===== config.mk =====
export PLATFORM = ihp-sg13g2
export DESIGN_NAME = spike_aer_encoder
export DESIGN_NICKNAME = d
export VERILOG_FILES = /design/src/rtl/spike_aer_encoder.sv
export SDC_FILE = /design/constraint.sdc
export NUM_CORES = 1
export LEC_CHECK = 0
export ABC_CLOCK_PERIOD_IN_PS = 5900
export BUFFER_PORTS_ARGS = -buffer_cell sg13g2_buf_2
export CORE_MARGIN = 30
export CORE_UTILIZATION = 55
export CTS_BUF_LIST = sg13g2_buf_16
export DETAILED_ROUTE_END_ITERATION = 7
export GPL_ROUTABILITY_DRIVEN = 1
export GPL_TIMING_DRIVEN = 0
export HOLD_SLACK_MARGIN = 0.03
export MAX_ROUTING_LAYER = Metal4
export PLACE_DENSITY = 0.76
export SLEW_MARGIN = 30
export SYNTH_ARGS = -nofsm -noshare
export SYNTH_HDL_FRONTEND = slang
export SYNTH_SLANG_ARGS = --single-unit

===== constraint.sdc =====
create_clock -name clk -period 5.9 [get_ports clk]
set_input_delay 1.18 -clock clk [delete_from_list [all_inputs] [get_ports clk]]
set_output_delay 1.18 -clock clk [all_outputs]
set_load 0.05 [all_outputs]

===== src/rtl/spike_aer_encoder.sv =====
// spike_aer_encoder: captures one-cycle spike pulses from the neuron array,
// arbitrates pending spikes round-robin and queues {address, timestamp}
// events in a small first-word-fall-through FIFO drained by valid/ready.
// Spikes that hit a line whose previous spike is still pending are merged
// (the older stamp is kept) and reported through the sticky ovf flag.
module spike_aer_encoder #(
    parameter int N_LINES    = 8,
    parameter int ADDR_W     = 3,
    parameter int TS_W       = 8,
    parameter int FIFO_DEPTH = 4
) (
    input  logic                clk,
    input  logic                rst,
    input  logic                en,
    input  logic [N_LINES-1:0]  spike_in,
    output logic                ev_valid,
    input  logic                ev_ready,
    output logic [ADDR_W-1:0]   ev_addr,
    output logic [TS_W-1:0]     ev_ts,
    output logic [ADDR_W:0]     fifo_count,
    output logic                ovf,
    input  logic                ovf_clr
);

    localparam int                PTR_W       = (FIFO_DEPTH > 1) ? $clog2(FIFO_DEPTH) : 1;
    localparam logic [ADDR_W:0]   DEPTH_C     = (ADDR_W+1)'(FIFO_DEPTH);
    localparam logic [ADDR_W:0]   CNT_ONE_C   = (ADDR_W+1)'(1'b1);
    localparam logic [ADDR_W:0]   CNT_ZERO_C  = (ADDR_W+1)'(1'b0);
    localparam logic [ADDR_W-1:0] LAST_LINE_C = ADDR_W'(N_LINES-1);

    // Capture-side state
    logic [TS_W-1:0]    ts_r;
    logic [N_LINES-1:0] pend_r;
    logic [TS_W-1:0]    stamp_r [N_LINES];
    logic [ADDR_W-1:0]  ptr_r;
    logic               ovf_r;

    // FIFO storage, pointers and registered head view
    logic [ADDR_W-1:0]  mem_addr_r [FIFO_DEPTH];
    logic [TS_W-1:0]    mem_ts_r   [FIFO_DEPTH];
    logic [PTR_W-1:0]   wr_ptr_r;
    logic [PTR_W-1:0]   rd_ptr_r;
    logic [ADDR_W:0]    count_r;
    logic               ev_valid_r;
    logic [ADDR_W-1:0]  ev_addr_r;
    logic [TS_W-1:0]    ev_ts_r;

    // Combinational helpers
    logic [N_LINES-1:0] new_s;
    logic [N_LINES-1:0] merge_s;
    logic [N_LINES-1:0] grant_s;
    logic               grant_vld_s;
    logic [ADDR_W-1:0]  grant_idx_s;
    logic [ADDR_W-1:0]  cand_s;
    logic               push_s;
    logic               pop_s;
    logic [TS_W-1:0]    push_ts_s;
    logic [ADDR_W:0]    count_next_s;
    logic [PTR_W-1:0]   rd_next_s;
    logic [ADDR_W-1:0]  head_addr_s;
    logic [TS_W-1:0]    head_ts_s;

    assign new_s     = spike_in & {N_LINES{en}};
    assign merge_s   = new_s & pend_r & ~grant_s;
    assign push_s    = grant_vld_s;
    assign pop_s     = ev_valid_r & ev_ready;
    assign push_ts_s = stamp_r[grant_idx_s];

    // Round-robin arbiter: first pending line after ptr, only while the FIFO has room
    always_comb begin
        grant_vld_s = 1'b0;
        grant_idx_s = {ADDR_W{1'b0}};
        cand_s      = {ADDR_W{1'b0}};
        grant_s     = {N_LINES{1'b0}};
        if (count_r < DEPTH_C) begin
            for (int k = 1; k <= N_LINES; k++) begin
                if (int'(ptr_r) + k >= N_LINES) begin
                    cand_s = ADDR_W'(int'(ptr_r) + k - N_LINES);
                end else begin
                    cand_s = ADDR_W'(int'(ptr_r) + k);
                end
                if (!grant_vld_s && pend_r[cand_s]) begin
                    grant_vld_s = 1'b1;
                    grant_idx_s = cand_s;
                end else begin
                    grant_vld_s = grant_vld_s;
                end
            end
        end else begin
            grant_vld_s = 1'b0;
        end
        grant_s[grant_idx_s] = grant_vld_s;
    end

    // FIFO next-state: occupancy, read pointer and the head that will be visible next cycle
    always_comb begin
        count_next_s = count_r;
        rd_next_s    = rd_ptr_r;
        head_addr_s  = ev_addr_r;
        head_ts_s    = ev_ts_r;
        if (push_s && !pop_s) begin
            count_next_s = count_r + CNT_ONE_C;
        end else if (!push_s && pop_s) begin
            count_next_s = count_r - CNT_ONE_C;
        end else begin
            count_next_s = count_r;
        end
        if (pop_s) begin
            rd_next_s = rd_ptr_r + PTR_W'(1'b1);
        end else begin
            rd_next_s = rd_ptr_r;
        end
        // The entry being pushed becomes the head when nothing older survives this cycle
        if (count_next_s == CNT_ZERO_C) begin
            head_addr_s = ev_addr_r;
            head_ts_s   = ev_ts_r;
        end else if ((count_r == CNT_ZERO_C) || ((count_r == CNT_ONE_C) && pop_s)) begin
            head_addr_s = grant_idx_s;
            head_ts_s   = push_ts_s;
        end else begin
            head_addr_s = mem_addr_r[rd_next_s];
            head_ts_s   = mem_ts_r[rd_next_s];
        end
    end

    // Free-running capture timestamp, advancing only while capture is enabled
    always_ff @(posedge clk) begin
        if (rst) begin
            ts_r <= {TS_W{1'b0}};
        end else if (en) begin
            ts_r <= ts_r + TS_W'(1'b1);
        end
    end

    // Pending lines, their stamps and the round-robin pointer
    always_ff @(posedge clk) begin
        if (rst) begin
            pend_r <= {N_LINES{1'b0}};
            ptr_r  <= LAST_LINE_C;
            for (int i = 0; i < N_LINES; i++) begin
                stamp_r[i] <= {TS_W{1'b0}};
            end
        end else begin
            pend_r <= (pend_r & ~grant_s) | new_s;
            if (grant_vld_s) begin
                ptr_r <= grant_idx_s;
            end
            // A merged spike keeps the older stamp; a freshly granted line takes the new one
            for (int i = 0; i < N_LINES; i++) begin
                if (new_s[i] && (!pend_r[i] || grant_s[i])) begin
                    stamp_r[i] <= ts_r;
                end
            end
        end
    end

    // FIFO storage write port
    always_ff @(posedge clk) begin
        if (push_s) begin
            mem_addr_r[wr_ptr_r] <= grant_idx_s;
            mem_ts_r[wr_ptr_r]   <= push_ts_s;
        end
    end

    // FIFO pointers, occupancy and the registered head outputs
    always_ff @(posedge clk) begin
        if (rst) begin
            wr_ptr_r   <= {PTR_W{1'b0}};
            rd_ptr_r   <= {PTR_W{1'b0}};
            count_r    <= CNT_ZERO_C;
            ev_valid_r <= 1'b0;
            ev_addr_r  <= {ADDR_W{1'b0}};
            ev_ts_r    <= {TS_W{1'b0}};
        end else begin
            if (push_s) begin
                wr_ptr_r <= wr_ptr_r + PTR_W'(1'b1);
            end
            rd_ptr_r   <= rd_next_s;
            count_r    <= count_next_s;
            ev_valid_r <= (count_next_s != CNT_ZERO_C);
            ev_addr_r  <= head_addr_s;
            ev_ts_r    <= head_ts_s;
        end
    end

    // Sticky merge flag; a new merge wins over a simultaneous clear
    always_ff @(posedge clk) begin
        if (rst) begin
            ovf_r <= 1'b0;
        end else if (|merge_s) begin
            ovf_r <= 1'b1;
        end else if (ovf_clr) begin
            ovf_r <= 1'b0;
        end
    end

    assign ev_valid   = ev_valid_r;
    assign ev_addr    = ev_addr_r;
    assign ev_ts      = ev_ts_r;
    assign fifo_count = count_r;
    assign ovf        = ovf_r;

endmodule


==> impl_metrics.xml, run 1 <==
<?xml version="1.0" encoding="UTF-8"?>
<metrics>
  <group name="global_routing">
    <metric name="gr-usage-metal2" unit="%">23.5</metric>
    <metric name="first_global_vias" unit="">7582</metric>
    <metric name="gr-usage-metal4" unit="%">0.372</metric>
    <metric name="peak_usage_layer_in_the_global_routing_report" unit="">Metal2</metric>
    <metric name="number_of_antenna_violations_at_the_first_check_in_global_routing" unit="">0</metric>
    <metric name="globalRouteTotalUtil" unit="%">12.7</metric>
    <metric name="groute.layer.metal3.usage" unit="%">13.8</metric>
    <metric name="global_route_wire_length_before_repair" unit="mm">54.1</metric>
    <metric name="globalRoute.totalOverflow" unit="">0</metric>
    <metric name="grt_max_degree" unit="">17</metric>
  </group>
  <group name="die">
    <metric name="tap_cells" unit="">0</metric>
    <metric name="chipWidth" unit="µm">228</metric>
    <metric name="top_level_ports" unit="">30</metric>
    <metric name="floorplan.die_area" unit="µm²">52000</metric>
    <metric name="core-area" unit="µm²">27900</metric>
    <metric name="dieHeight" unit="µm">228</metric>
    <metric name="initial_core_util" unit="%">55.8</metric>
    <metric name="std_cell_rows" unit="">44</metric>
  </group>
  <group name="critical_path">
    <metric name="path_max_fanout" unit="">8</metric>
    <metric name="data_arrival_time_of_the_critical_path" unit="ps">3490</metric>
    <metric name="critical-path-top-cell-by-count" unit="">sg13g2_buf_2</metric>
    <metric name="worst_ep_required_time" unit="ps">6010</metric>
    <metric name="critPathKind" unit="">reg2reg</metric>
    <metric name="critPathSlowestCell" unit="">sg13g2_mux2_2</metric>
    <metric name="worst_path_largest_cell_delay" unit="ps">260</metric>
    <metric name="critical_path.startpoint_type" unit="">flip-flop</metric>
    <metric name="cp-end-kind" unit="">flip-flop</metric>
    <metric name="critical_path_cell_by_cell" unit="">buf_16 &gt; buf_1 &gt; mux2_2 &gt; a22oi_1 &gt; buf_2 &gt; and4_1 &gt; buf_2 &gt; nand4_1 &gt; o21ai_1 &gt; buf_2 &gt; buf_1 &gt; xnor2_1 &gt; mux2_1 &gt; nand2b_1 &gt; buf_2 &gt; buf_1 &gt; buf_2 &gt; buf_1 &gt; nor2_1 &gt; nor4_1</metric>
  </group>
  <group name="sta">
    <metric name="worst_clock_skew" unit="ps">5.07</metric>
    <metric name="hold_viol_final" unit="">0</metric>
    <metric name="finalCritPeriodShare" unit="%">57.3</metric>
    <metric name="clock.fmax" unit="MHz">296</metric>
    <metric name="setup-violations-final" unit="">0</metric>
    <metric name="maxSlewViolCount" unit="">0</metric>
    <metric name="slew-limit-headroom" unit="%">76.2</metric>
    <metric name="max_slew.worst_pin.slew" unit="ps">598</metric>
    <metric name="drv_fanout" unit="">1</metric>
    <metric name="timing.final.crit_period" unit="ps">3380</metric>
    <metric name="rsz_0062_raised_after_global_routing" unit="">false</metric>
    <metric name="setup_ws" unit="ps">2520</metric>
    <metric name="setup_tns" unit="ps">0</metric>
  </group>
  <group name="drt">
    <metric name="routed_wl" unit="mm">35.6</metric>
    <metric name="drt_pass1_iterations" unit="">5</metric>
    <metric name="route.antenna.remaining_nets" unit="">0</metric>
    <metric name="route.detailed.vias_per_inst" unit="">6.26</metric>
    <metric name="remaining_drc_errors" unit="">0</metric>
    <metric name="detailroute.via_count" unit="">7637</metric>
    <metric name="drt_first_iter_violations" unit="">478</metric>
    <metric name="wire_per_inst" unit="µm">29.2</metric>
  </group>
  <group name="synthesis">
    <metric name="synth_area" unit="µm²">15500</metric>
    <metric name="synth_top_cell_by_area" unit="">sg13g2_dfrbpq_1</metric>
    <metric name="postSynthRegisterBits" unit="">148</metric>
    <metric name="synth_top_cells_by_area" unit="">sg13g2_dfrbpq_1 (47%), sg13g2_mux2_1 (7.4%), sg13g2_nand2_1 (5.8%), sg13g2_a21oi_1 (4.7%), sg13g2_mux4_1 (4.4%)</metric>
    <metric name="synth.top_cell.area_share" unit="%">46.7</metric>
    <metric name="synth-seq-area-share" unit="%">46.7</metric>
    <metric name="ys_warn_count" unit="">1</metric>
    <metric name="yosysUniqueCellTypes" unit="">38</metric>
    <metric name="yosys-top-cells-count" unit="">sg13g2_dfrbpq_1 (148), sg13g2_nand2_1 (124), sg13g2_a21oi_1 (81)</metric>
    <metric name="synthMostInstantiatedCell" unit="">sg13g2_dfrbpq_1</metric>
    <metric name="post_synth.cell_area_avg" unit="µm²">16.8</metric>
    <metric name="synthesis.instances" unit="">925</metric>
    <metric name="synthFlopType" unit="">sg13g2_dfrbpq_1</metric>
  </group>
  <group name="power_and_ir_drop">
    <metric name="netSwitchingFraction" unit="%">31.9</metric>
    <metric name="p_clk_share" unit="%">31.0</metric>
    <metric name="power.ir.vdd_worst" unit="µV">8520</metric>
    <metric name="seq_power_share" unit="%">31.0</metric>
    <metric name="switchingPower" unit="µW">1690</metric>
    <metric name="total_power" unit="µW">5280</metric>
    <metric name="share_comb_of_total_power" unit="%">38.0</metric>
    <metric name="p_leak" unit="µW">0.670</metric>
    <metric name="cell_internal_power" unit="µW">3590</metric>
    <metric name="power_per_cell_area" unit="nW/µm²">270</metric>
  </group>
  <group name="job">
    <metric name="maxCapViolations" unit="">0</metric>
  </group>
  <group name="clocking">
    <metric name="cts_post_setup_buffers_inserted" unit="">0</metric>
    <metric name="postCtsResizedCells" unit="">0</metric>
    <metric name="cts.path.max_buffers" unit="">3</metric>
    <metric name="clk_pin_slew_worst_paths" unit="ps">20</metric>
    <metric name="cts_tree" unit="">done</metric>
    <metric name="clock_tree.htree_level_count" unit="">5</metric>
    <metric name="cts.hold.buffers_added" unit="">0</metric>
    <metric name="worst_skew_pair.late_latency" unit="ps">290</metric>
    <metric name="cts.root.buffer_cell" unit="">sg13g2_buf_16</metric>
    <metric name="cts_sinks" unit="">148</metric>
    <metric name="cts-buffers-inserted" unit="">49</metric>
  </group>
  <group name="place">
    <metric name="numPortBuffers" unit="">27</metric>
    <metric name="gpl.final_weighted_congestion" unit="">0.585</metric>
    <metric name="detailedPlacementHpwl" unit="mm">26.5</metric>
    <metric name="placement.setup.worst_slack" unit="ps">2670</metric>
  </group>
  <group name="run_status">
    <metric name="run_status" unit="">finished with violations</metric>
    <metric name="failing_checks" unit="">fanout limit</metric>
  </group>
  <group name="worst_hold_path">
    <metric name="hold_path.class" unit="">reg2reg</metric>
  </group>
  <group name="layout">
    <metric name="final_nets" unit="">1222</metric>
    <metric name="count_of_inserted_antenna_diode_cells" unit="">0</metric>
    <metric name="drive_gt1_share" unit="%">12.0</metric>
    <metric name="syn_to_final_growth" unit="%">25.9</metric>
  </group>
</metrics>
[metal layers]
metal | vias up | routed length [µm]
Metal5 | - | 0
Metal2 | 3573 | 18300
Metal4 | 0 | 2270
Metal3 | 312 | 15000
Metal1 | 3752 | -
[power by group through the flow]
stage	sequential, µW	combinational [µW]	clock [µW]
2_1_floorplan	1680	1330	0
3_3_place_gp	1640	1820	0
3_5_place_dp	1640	1940	0
4_1_cts	1630	1970	1640
5_1_grt	1650	2150	1690
6_report	1630	2000	1640
[critical path, delay by kind of cell (launching register included)]
kind	cells	cell delay, ps
multiplexers	2	410
buffers and inverters	10	1470
AO/OA/AOI/OAI	2	220
XOR/XNOR	1	150
flip-flops	1	210
AND/OR/NAND/NOR	5	730
[sequential cells by signal, summed over array words and instances, names as in the netlist]
signal	flops
ptr_r	3
ev_addr	3
pend_r	8
ev_ts	8
wr_ptr_r	2
ev_valid	1
ts_r	8
rd_ptr_r	2
stamp_r	64
ovf	1
mem_addr_r	12
mem_ts_r	32
fifo_count	4
[per-stage QoR]
stage / hold WS [ps] / instance area, µm² / utilization, % / cells
5_1_grt: 294 / 19600 / 70.2 / 1219
6_report: 283 / 19600 / 70.2 / 1219
3_5_place_dp: 277 / 17300 / 62.0 / 1158
4_1_cts: 284 / 19600 / 70.2 / 1219
2_1_floorplan: 262 / 16600 / - / 1072
3_3_place_gp: 271 / 16800 / 60.5 / 1099
[cell type report]
type	instances	area [µm²]
plain buffers	97	985
clock buffers	49	2220
clock inverters	12	65.3
fillers	1239	8300
inverters	13	74.4
multi-input cells	666	7220
flip-flops and latches	148	7250
tie cells	148	1070
repair buffers	86	673
[cells in the final DEF (no fill, tap or decap), types with 15 or more instances in the layout]
cell type        synthesis  layout
sg13g2_dfrbpq_1        148     148
sg13g2_o21ai_1          72      72
sg13g2_buf_2            29      56
sg13g2_nand3_1          24      24
sg13g2_tiehi             1     148
sg13g2_a21oi_1          81      81
sg13g2_buf_1            50     109
sg13g2_buf_16            2      51
sg13g2_nand2b_1         39      39
sg13g2_nand2_1         124     124
sg13g2_nor2_1           63      63
sg13g2_mux2_1           63      63
sg13g2_nor2b_1          44      44
sg13g2_inv_1            11      23
sg13g2_a22oi_1          15      15
sg13g2_mux4_1           18      18
[worst paths after layout]
kind                       start             end  slack [ps]  cells after the start
setup reg to reg        ptr_r[1]        ev_ts[6]        2520                     20
hold / removal    mem_ts_r[3][7]  mem_ts_r[3][7]         280                      2
setup / recovery        ptr_r[1]        ev_ts[6]        2520                     20
hold reg to reg   mem_ts_r[3][7]  mem_ts_r[3][7]         280                      2
[cell families after synthesis]
logic type / share of synthesized area (%)
AO/OA/AOI/OAI: 12.5
XOR/XNOR: 1.40
buffers and inverters: 6.82
flip-flops: 46.7
multiplexers: 12.0
other: 0.0467
AND/OR/NAND/NOR: 20.5
Power figures use the tool's default switching activity.
==> run 2, diff against run 1 <==
- ABC_CLOCK_PERIOD_IN_PS: 5900 -> 3300
- clock period: 5.9 -> 3.3 ns (I/O delays scaled with it)
==> impl_metrics.xml, run 2 (synthesis gave the netlist of run 1 again) <==
<?xml version="1.0" encoding="UTF-8"?>
<metrics>
  <group name="run_status">
    <metric name="run_status" unit="">finished with violations</metric>
    <metric name="failing_checks" unit="">fanout limit</metric>
  </group>
  <group name="critical_path">
    <metric name="path_max_fanout" unit="">8</metric>
    <metric name="worst_ep_required_time" unit="ps">3450</metric>
    <metric name="critPathSlowestCell" unit="">sg13g2_nor3_1</metric>
    <metric name="startpoint_of_the_worst_register_to_register_path" unit="">ptr_r[2]</metric>
    <metric name="cp-end-kind" unit="">flip-flop</metric>
    <metric name="critPathKind" unit="">reg2reg</metric>
    <metric name="critical_path_cell_by_cell" unit="">buf_4 &gt; buf_4 &gt; buf_1 &gt; buf_4 &gt; buf_1 &gt; nand3_1 &gt; buf_2 &gt; a221oi_1 &gt; nor3_1 &gt; o21ai_1 &gt; nand2_1 &gt; buf_2 &gt; buf_1 &gt; buf_4 &gt; buf_1 &gt; nand2_1 &gt; a21oi_1 &gt; nor3_1 &gt; a21oi_1</metric>
    <metric name="crit-reg2reg-capture" unit="">mem_ts_r[0][1]</metric>
    <metric name="timing.critical_path.buf_inv" unit="">10</metric>
    <metric name="data_arrival_time_of_the_critical_path" unit="ps">3310</metric>
    <metric name="critical_path.startpoint_type" unit="">flip-flop</metric>
    <metric name="cpLargestDelayFamily" unit="">buffers and inverters</metric>
    <metric name="reg2reg_slack" unit="ps">150</metric>
    <metric name="reg2reg_path_depth" unit="">19</metric>
    <metric name="worst_path_largest_cell_delay" unit="ps">370</metric>
  </group>
  <group name="clocking">
    <metric name="clk_pin_slew_worst_paths" unit="ps">20</metric>
    <metric name="cts.hold.buffers_added" unit="">0</metric>
    <metric name="cts.root.buffer_cell" unit="">sg13g2_buf_16</metric>
    <metric name="cts-buffers-inserted" unit="">49</metric>
    <metric name="worst_skew_pair.late_latency" unit="ps">290</metric>
    <metric name="clock_tree.htree_level_count" unit="">5</metric>
    <metric name="cts_tree" unit="">done</metric>
    <metric name="cts.path.max_buffers" unit="">3</metric>
    <metric name="cts_sinks" unit="">148</metric>
  </group>
  <group name="drt">
    <metric name="top_layer_used" unit="">Metal4</metric>
    <metric name="wire_per_inst" unit="µm">29.1</metric>
    <metric name="route.detailed.vias_per_inst" unit="">6.27</metric>
    <metric name="routed_wl" unit="mm">35.7</metric>
    <metric name="wirelength_metal2" unit="mm">18.4</metric>
    <metric name="route.antenna.remaining_nets" unit="">0</metric>
    <metric name="drt_pass1_iterations" unit="">4</metric>
    <metric name="dr_wl_metal3" unit="mm">15.1</metric>
    <metric name="detailroute.via_count" unit="">7674</metric>
    <metric name="dr_wl_metal4" unit="mm">2.22</metric>
    <metric name="remaining_drc_errors" unit="">0</metric>
    <metric name="drt_first_iter_violations" unit="">503</metric>
  </group>
  <group name="power_and_ir_drop">
    <metric name="switchingPower" unit="µW">3020</metric>
    <metric name="seq_power_share" unit="%">30.8</metric>
    <metric name="share_comb_of_total_power" unit="%">38.3</metric>
    <metric name="netSwitchingFraction" unit="%">31.9</metric>
    <metric name="p_leak" unit="µW">0.669</metric>
    <metric name="power_per_cell_area" unit="nW/µm²">483</metric>
    <metric name="power.ir.vdd_worst" unit="µV">14500</metric>
    <metric name="cell_internal_power" unit="µW">6450</metric>
    <metric name="p_clk_share" unit="%">30.9</metric>
  </group>
  <group name="global_routing">
    <metric name="globalRoute.totalOverflow" unit="">0</metric>
    <metric name="globalRouteTotalUtil" unit="%">12.7</metric>
    <metric name="first_global_vias" unit="">7582</metric>
    <metric name="grt_max_degree" unit="">17</metric>
    <metric name="global_route_wire_length_before_repair" unit="mm">54.1</metric>
    <metric name="number_of_antenna_violations_at_the_first_check_in_global_routing" unit="">0</metric>
  </group>
  <group name="sta">
    <metric name="finalCritPeriodShare" unit="%">95.5</metric>
    <metric name="hold_viol_final" unit="">0</metric>
    <metric name="timing.final.crit_period" unit="ps">3150</metric>
    <metric name="clock.fmax" unit="MHz">317</metric>
    <metric name="setup_tns" unit="ps">0</metric>
    <metric name="maxSlewViolCount" unit="">0</metric>
    <metric name="worst_clock_skew" unit="ps">5.24</metric>
    <metric name="setup-violations-final" unit="">0</metric>
    <metric name="drv_fanout" unit="">1</metric>
    <metric name="max_slew.worst_pin.slew" unit="ps">612</metric>
    <metric name="slew-limit-headroom" unit="%">75.6</metric>
  </group>
  <group name="worst_hold_path">
    <metric name="timing.hold.worst.start" unit="">mem_ts_r[3][7]</metric>
    <metric name="min_delay_worst_endpoint" unit="">mem_ts_r[3][7]</metric>
    <metric name="timing.hold.worst_path_depth" unit="">2</metric>
    <metric name="hold_path.class" unit="">reg2reg</metric>
  </group>
  <group name="die">
    <metric name="dieHeight" unit="µm">228</metric>
    <metric name="top_level_ports" unit="">30</metric>
    <metric name="initial_core_util" unit="%">55.8</metric>
    <metric name="tap_cells" unit="">0</metric>
    <metric name="core-area" unit="µm²">27900</metric>
    <metric name="floorplan.die_area" unit="µm²">52000</metric>
    <metric name="std_cell_rows" unit="">44</metric>
    <metric name="chipWidth" unit="µm">228</metric>
  </group>
  <group name="layout">
    <metric name="postLayoutCellArea" unit="µm²">19600</metric>
    <metric name="layout.cells.most_common_list" unit="">sg13g2_dfrbpq_1 (148), sg13g2_tiehi (148), sg13g2_nand2_1 (124), sg13g2_buf_1 (108), sg13g2_a21oi_1 (81)</metric>
    <metric name="largest_register_ffs" unit="">64</metric>
    <metric name="max_flop_register" unit="">stamp_r</metric>
    <metric name="syn_to_final_growth" unit="%">26.2</metric>
    <metric name="layout.filler_cells" unit="">1237</metric>
    <metric name="final_nets" unit="">1227</metric>
    <metric name="drive_gt1_share" unit="%">12.4</metric>
    <metric name="count_of_inserted_antenna_diode_cells" unit="">0</metric>
    <metric name="largest_registers" unit="">stamp_r x64, mem_ts_r x32, mem_addr_r x12</metric>
  </group>
  <group name="place">
    <metric name="post_dp_cell_area" unit="µm²">17300</metric>
    <metric name="gpl.final_weighted_congestion" unit="">0.585</metric>
    <metric name="numPortBuffers" unit="">27</metric>
    <metric name="detailedPlacementHpwl" unit="mm">26.5</metric>
  </group>
  <group name="job">
    <metric name="maxCapViolations" unit="">0</metric>
  </group>
</metrics>
run 2: cell types whose count changed in the layout (fill, tap and decap cells not counted):
cell / delta
sg13g2_buf_1: -1
sg13g2_buf_2: +6
run 2: how the worst max path moves through the flow:
| stage | to | start | slack, ps | cells after the start |
|---|---|---|---|---|
| final | mem_ts_r[0][1] | ptr_r[2] | 150 | 19 |
| after CTS | ev_ts[6] | ptr_r[1] | 2 | 20 |
| after detailed placement | mem_ts_r[0][2] | ptr_r[1] | 70 | 17 |
| after global routing | stamp_r[7][4] | ptr_r[2] | -1 | 20 |
| after global placement | mem_ts_r[0][1] | ptr_r[1] | 780 | 16 |
| after floorplan | stamp_r[7][6] | ptr_r[1] | 1140 | 17 |
run 2: area by class of cell:
cell class / count / area (µm²) / area share [%]
Sequential cell: 148 / 7250 / 37.0
Multi-Input combinational cell: 666 / 7220 / 36.8
Clock buffer: 49 / 2220 / 11.3
Tie cell: 148 / 1070 / 5.48
Buffer: 97 / 985 / 5.02
Timing Repair Buffer: 91 / 720 / 3.67
Inverter: 13 / 74.4 / 0.379
Clock inverter: 12 / 65.3 / 0.333
run 2: routing by layer:
layer | vias up | GRT usage [%]
Metal5 | - | -
Metal4 | 0 | 0.372
Metal3 | 317 | 13.8
Metal2 | 3587 | 23.5
Metal1 | 3770 | -
run 2: metrics by stage:
step	cells	setup WS (ps)	power [µW]	hold WS (ps)	utilization (%)
floorplan	1072	1140	5380	262	-
global placement	1099	780	6180	271	60.5
detailed placement	1158	65.9	6400	277	62.0
CTS	1219	1.69	9370	284	70.2
global route	1224	-1.32	9840	294	70.4
finish	1224	148	9480	283	70.4
run 2: power by group through the flow:
stage	Clock, µW	Sequential (µW)	Combinational, µW
after CTS	2930	2920	3520
after detailed placement	0	2930	3460
after global routing	3020	2940	3880
final	2930	2920	3630
after global placement	0	2930	3250
after floorplan	0	3010	2370
run 2: worst reg2reg max path, stage by stage, from the launching register on:
cell	delay [ps]
sg13g2_dfrbpq_1	170
sg13g2_buf_4	110
sg13g2_buf_4	110
sg13g2_buf_1	180
sg13g2_buf_4	160
sg13g2_buf_1	190
sg13g2_nand3_1	120
sg13g2_buf_2	110
sg13g2_a221oi_1	230
sg13g2_nor3_1	90
sg13g2_o21ai_1	170
sg13g2_nand2_1	90
sg13g2_buf_2	100
sg13g2_buf_1	190
sg13g2_buf_4	140
sg13g2_buf_1	170
sg13g2_nand2_1	60
sg13g2_a21oi_1	130
sg13g2_nor3_1	370
sg13g2_a21oi_1	130
run 2: repair_timing:
item,in CTS,in global routing
setup buffers,0,5
gates resized for setup,0,4
setup endpoints to repair,0,67
endpoints found under the hold margin,0,0
==> run 3, diff against run 2 <==
- ABC_CLOCK_PERIOD_IN_PS: 3300 -> 3500
- PLACE_DENSITY: 0.76 -> 0.71
- RECOVER_POWER: not set -> 100
- clock period: 3.3 -> 3.5 ns (I/O delays scaled with it)
==> impl_metrics.xml, run 3 (synthesis gave the netlist of run 1 again) <==
<?xml version="1.0" encoding="UTF-8"?>
<metrics>
  <group name="sta">
    <metric name="hold_viol_final" unit="">0</metric>
    <metric name="maxSlewViolCount" unit="">0</metric>
    <metric name="slew-limit-headroom" unit="%">78.4</metric>
    <metric name="max_slew.worst_pin.slew" unit="ps">541</metric>
    <metric name="setup_tns" unit="ps">0</metric>
    <metric name="worst_clock_skew" unit="ps">4.25</metric>
    <metric name="setup-violations-final" unit="">0</metric>
    <metric name="finalCritPeriodShare" unit="%">94.3</metric>
    <metric name="clock.fmax" unit="MHz">303</metric>
    <metric name="rsz_0062_raised_after_global_routing" unit="">false</metric>
    <metric name="timing.final.crit_period" unit="ps">3300</metric>
    <metric name="drv_fanout" unit="">1</metric>
  </group>
  <group name="layout">
    <metric name="syn_to_final_growth" unit="%">25.3</metric>
    <metric name="layout.cells.most_common_list" unit="">sg13g2_dfrbpq_1 (148), sg13g2_tiehi (148), sg13g2_buf_1 (143), sg13g2_nand2_1 (127), sg13g2_a21oi_1 (83)</metric>
    <metric name="largest_register_ffs" unit="">64</metric>
    <metric name="max_flop_register" unit="">stamp_r</metric>
    <metric name="fin_util" unit="%">69.8</metric>
    <metric name="largest_registers" unit="">stamp_r x64, mem_ts_r x32, mem_addr_r x12</metric>
    <metric name="drive_gt1_share" unit="%">8.61</metric>
    <metric name="count_of_inserted_antenna_diode_cells" unit="">0</metric>
    <metric name="final_nets" unit="">1222</metric>
  </group>
  <group name="critical_path">
    <metric name="cp-end-kind" unit="">flip-flop</metric>
    <metric name="critPathKind" unit="">reg2reg</metric>
    <metric name="critical_path.startpoint_type" unit="">flip-flop</metric>
    <metric name="startpoint_of_the_worst_register_to_register_path" unit="">ptr_r[1]</metric>
    <metric name="data_arrival_time_of_the_critical_path" unit="ps">3440</metric>
    <metric name="critical_path_cell_by_cell" unit="">buf_16 &gt; buf_1 &gt; buf_8 &gt; buf_1 &gt; buf_2 &gt; buf_1 &gt; nand2b_1 &gt; o21ai_1 &gt; nor3_1 &gt; a221oi_1 &gt; o21ai_1 &gt; nand2_1 &gt; buf_4 &gt; buf_1 &gt; mux2_1 &gt; nand2_1 &gt; a21oi_1 &gt; nor3_1 &gt; a21oi_1</metric>
    <metric name="setup.worst_path.start" unit="">ptr_r[1]</metric>
    <metric name="worst_ep_required_time" unit="ps">3650</metric>
    <metric name="path_max_fanout" unit="">8</metric>
    <metric name="critPathSlowestCell" unit="">sg13g2_o21ai_1</metric>
    <metric name="worst_path_largest_cell_delay" unit="ps">380</metric>
    <metric name="critical-path-top-cell-by-count" unit="">sg13g2_buf_1</metric>
  </group>
  <group name="die">
    <metric name="chipWidth" unit="µm">228</metric>
    <metric name="top_level_ports" unit="">30</metric>
    <metric name="core-area" unit="µm²">27900</metric>
    <metric name="std_cell_rows" unit="">44</metric>
    <metric name="tap_cells" unit="">0</metric>
    <metric name="initial_core_util" unit="%">55.8</metric>
    <metric name="dieHeight" unit="µm">228</metric>
    <metric name="floorplan.die_area" unit="µm²">52000</metric>
  </group>
  <group name="drt">
    <metric name="detailroute.via_count" unit="">7573</metric>
    <metric name="wire_per_inst" unit="µm">28.7</metric>
    <metric name="drt_first_iter_violations" unit="">518</metric>
    <metric name="route.antenna.remaining_nets" unit="">0</metric>
    <metric name="routed_wl" unit="mm">35.0</metric>
    <metric name="drt_pass1_iterations" unit="">5</metric>
    <metric name="route.detailed.vias_per_inst" unit="">6.21</metric>
    <metric name="remaining_drc_errors" unit="">0</metric>
  </group>
  <group name="clocking">
    <metric name="cts_post_setup_buffers_inserted" unit="">0</metric>
    <metric name="cts.path.max_buffers" unit="">3</metric>
    <metric name="cts.hold.buffers_added" unit="">0</metric>
    <metric name="cts_sinks" unit="">148</metric>
    <metric name="worst_skew_pair.late_latency" unit="ps">290</metric>
    <metric name="cts.root.buffer_cell" unit="">sg13g2_buf_16</metric>
    <metric name="cts_tree" unit="">done</metric>
    <metric name="clock_tree.htree_level_count" unit="">5</metric>
    <metric name="clk_pin_slew_worst_paths" unit="ps">20</metric>
    <metric name="cts-buffers-inserted" unit="">49</metric>
  </group>
  <group name="run_status">
    <metric name="failing_checks" unit="">fanout limit</metric>
    <metric name="run_status" unit="">finished with violations</metric>
  </group>
  <group name="global_routing">
    <metric name="globalRouteTotalUtil" unit="%">12.5</metric>
    <metric name="grt_max_degree" unit="">17</metric>
    <metric name="globalRoute.totalOverflow" unit="">0</metric>
    <metric name="first_global_vias" unit="">7514</metric>
    <metric name="global_route_wire_length_before_repair" unit="mm">53.0</metric>
    <metric name="number_of_antenna_violations_at_the_first_check_in_global_routing" unit="">0</metric>
  </group>
  <group name="power_and_ir_drop">
    <metric name="power.ir.vdd_worst" unit="µV">8260</metric>
    <metric name="p_leak" unit="µW">0.652</metric>
    <metric name="seq_power_share" unit="%">31.3</metric>
    <metric name="power_per_cell_area" unit="nW/µm²">452</metric>
    <metric name="share_comb_of_total_power" unit="%">37.5</metric>
    <metric name="netSwitchingFraction" unit="%">31.8</metric>
    <metric name="cell_internal_power" unit="µW">6000</metric>
    <metric name="p_clk_share" unit="%">31.3</metric>
    <metric name="switchingPower" unit="µW">2800</metric>
  </group>
  <group name="place">
    <metric name="numPortBuffers" unit="">27</metric>
    <metric name="detailedPlacementHpwl" unit="mm">26.2</metric>
    <metric name="gpl.final_weighted_congestion" unit="">0.580</metric>
  </group>
  <group name="job">
    <metric name="maxCapViolations" unit="">0</metric>
  </group>
  <group name="worst_hold_path">
    <metric name="hold_path.class" unit="">reg2reg</metric>
    <metric name="timing.hold.worst.start" unit="">mem_ts_r[1][5]</metric>
  </group>
</metrics>
-- run 3: final timing paths --
kind / end / slack [ps] / cells past startpoint
setup / recovery: mem_ts_r[0][4] / 200 / 19
hold / removal: mem_ts_r[1][5] / 280 / 2
setup reg to reg: mem_ts_r[0][4] / 200 / 19
hold reg to reg: mem_ts_r[1][5] / 280 / 2
-- run 3: layout make-up --
cell class	count	area, µm²
clock buffer	49	2220
sequential	148	7250
timing repair buffer	86	642
tie	148	1070
multi-input combinational	666	7190
buffer	97	943
fill	1333	8400
clock inverter	12	65.3
inverter	13	74.4
-- run 3: through the flow --
stage               worst slack [ps]  hold WS [ps]  instances  instance area [µm²]  power [µW]
global route                    30.0           293       1219                19500        9180
finish                           201           284       1219                19500        8800
global placement                 934           272       1099                16800        5840
floorplan                       1340           262       1072                16600        5080
detailed placement               223           277       1158                17300        6050
CTS                              184           283       1219                19600        8840
-- run 3: power groups by stage --
stage	logic, µW	clock network (µW)	registers, µW
CTS	3320	2760	2750
global route	3560	2850	2770
finish	3300	2750	2750
detailed placement	3280	0	2770
global placement	3080	0	2760
floorplan	2240	0	2840
-- run 3: worst max-delay path: cells and delay by family, from the launching register on --
kind	cells	cell delay, ps
buffers and inverters	8	1230
and+or+nand+nor	5	780
AOI/OAI and AO/OA	5	760
muxes	1	190
DFF	1	210
-- run 3: repair_timing --
item                                    in CTS  in global routing
resized for setup                            0                  1
endpoints found under the hold margin        0                  0
endpoints found under the setup margin       0                 14
-- run 3: layer usage --
metal / wire, µm / share of wire, % / GRT usage [%] / vias to the layer above
Metal5: 0 / 0 / - / -
Metal4: 1840 / 5.3 / 0.305 / 0
Metal3: 15100 / 43 / 13.9 / 287
Metal2: 18100 / 52 / 23.0 / 3530
Metal1: - / - / - / 3756
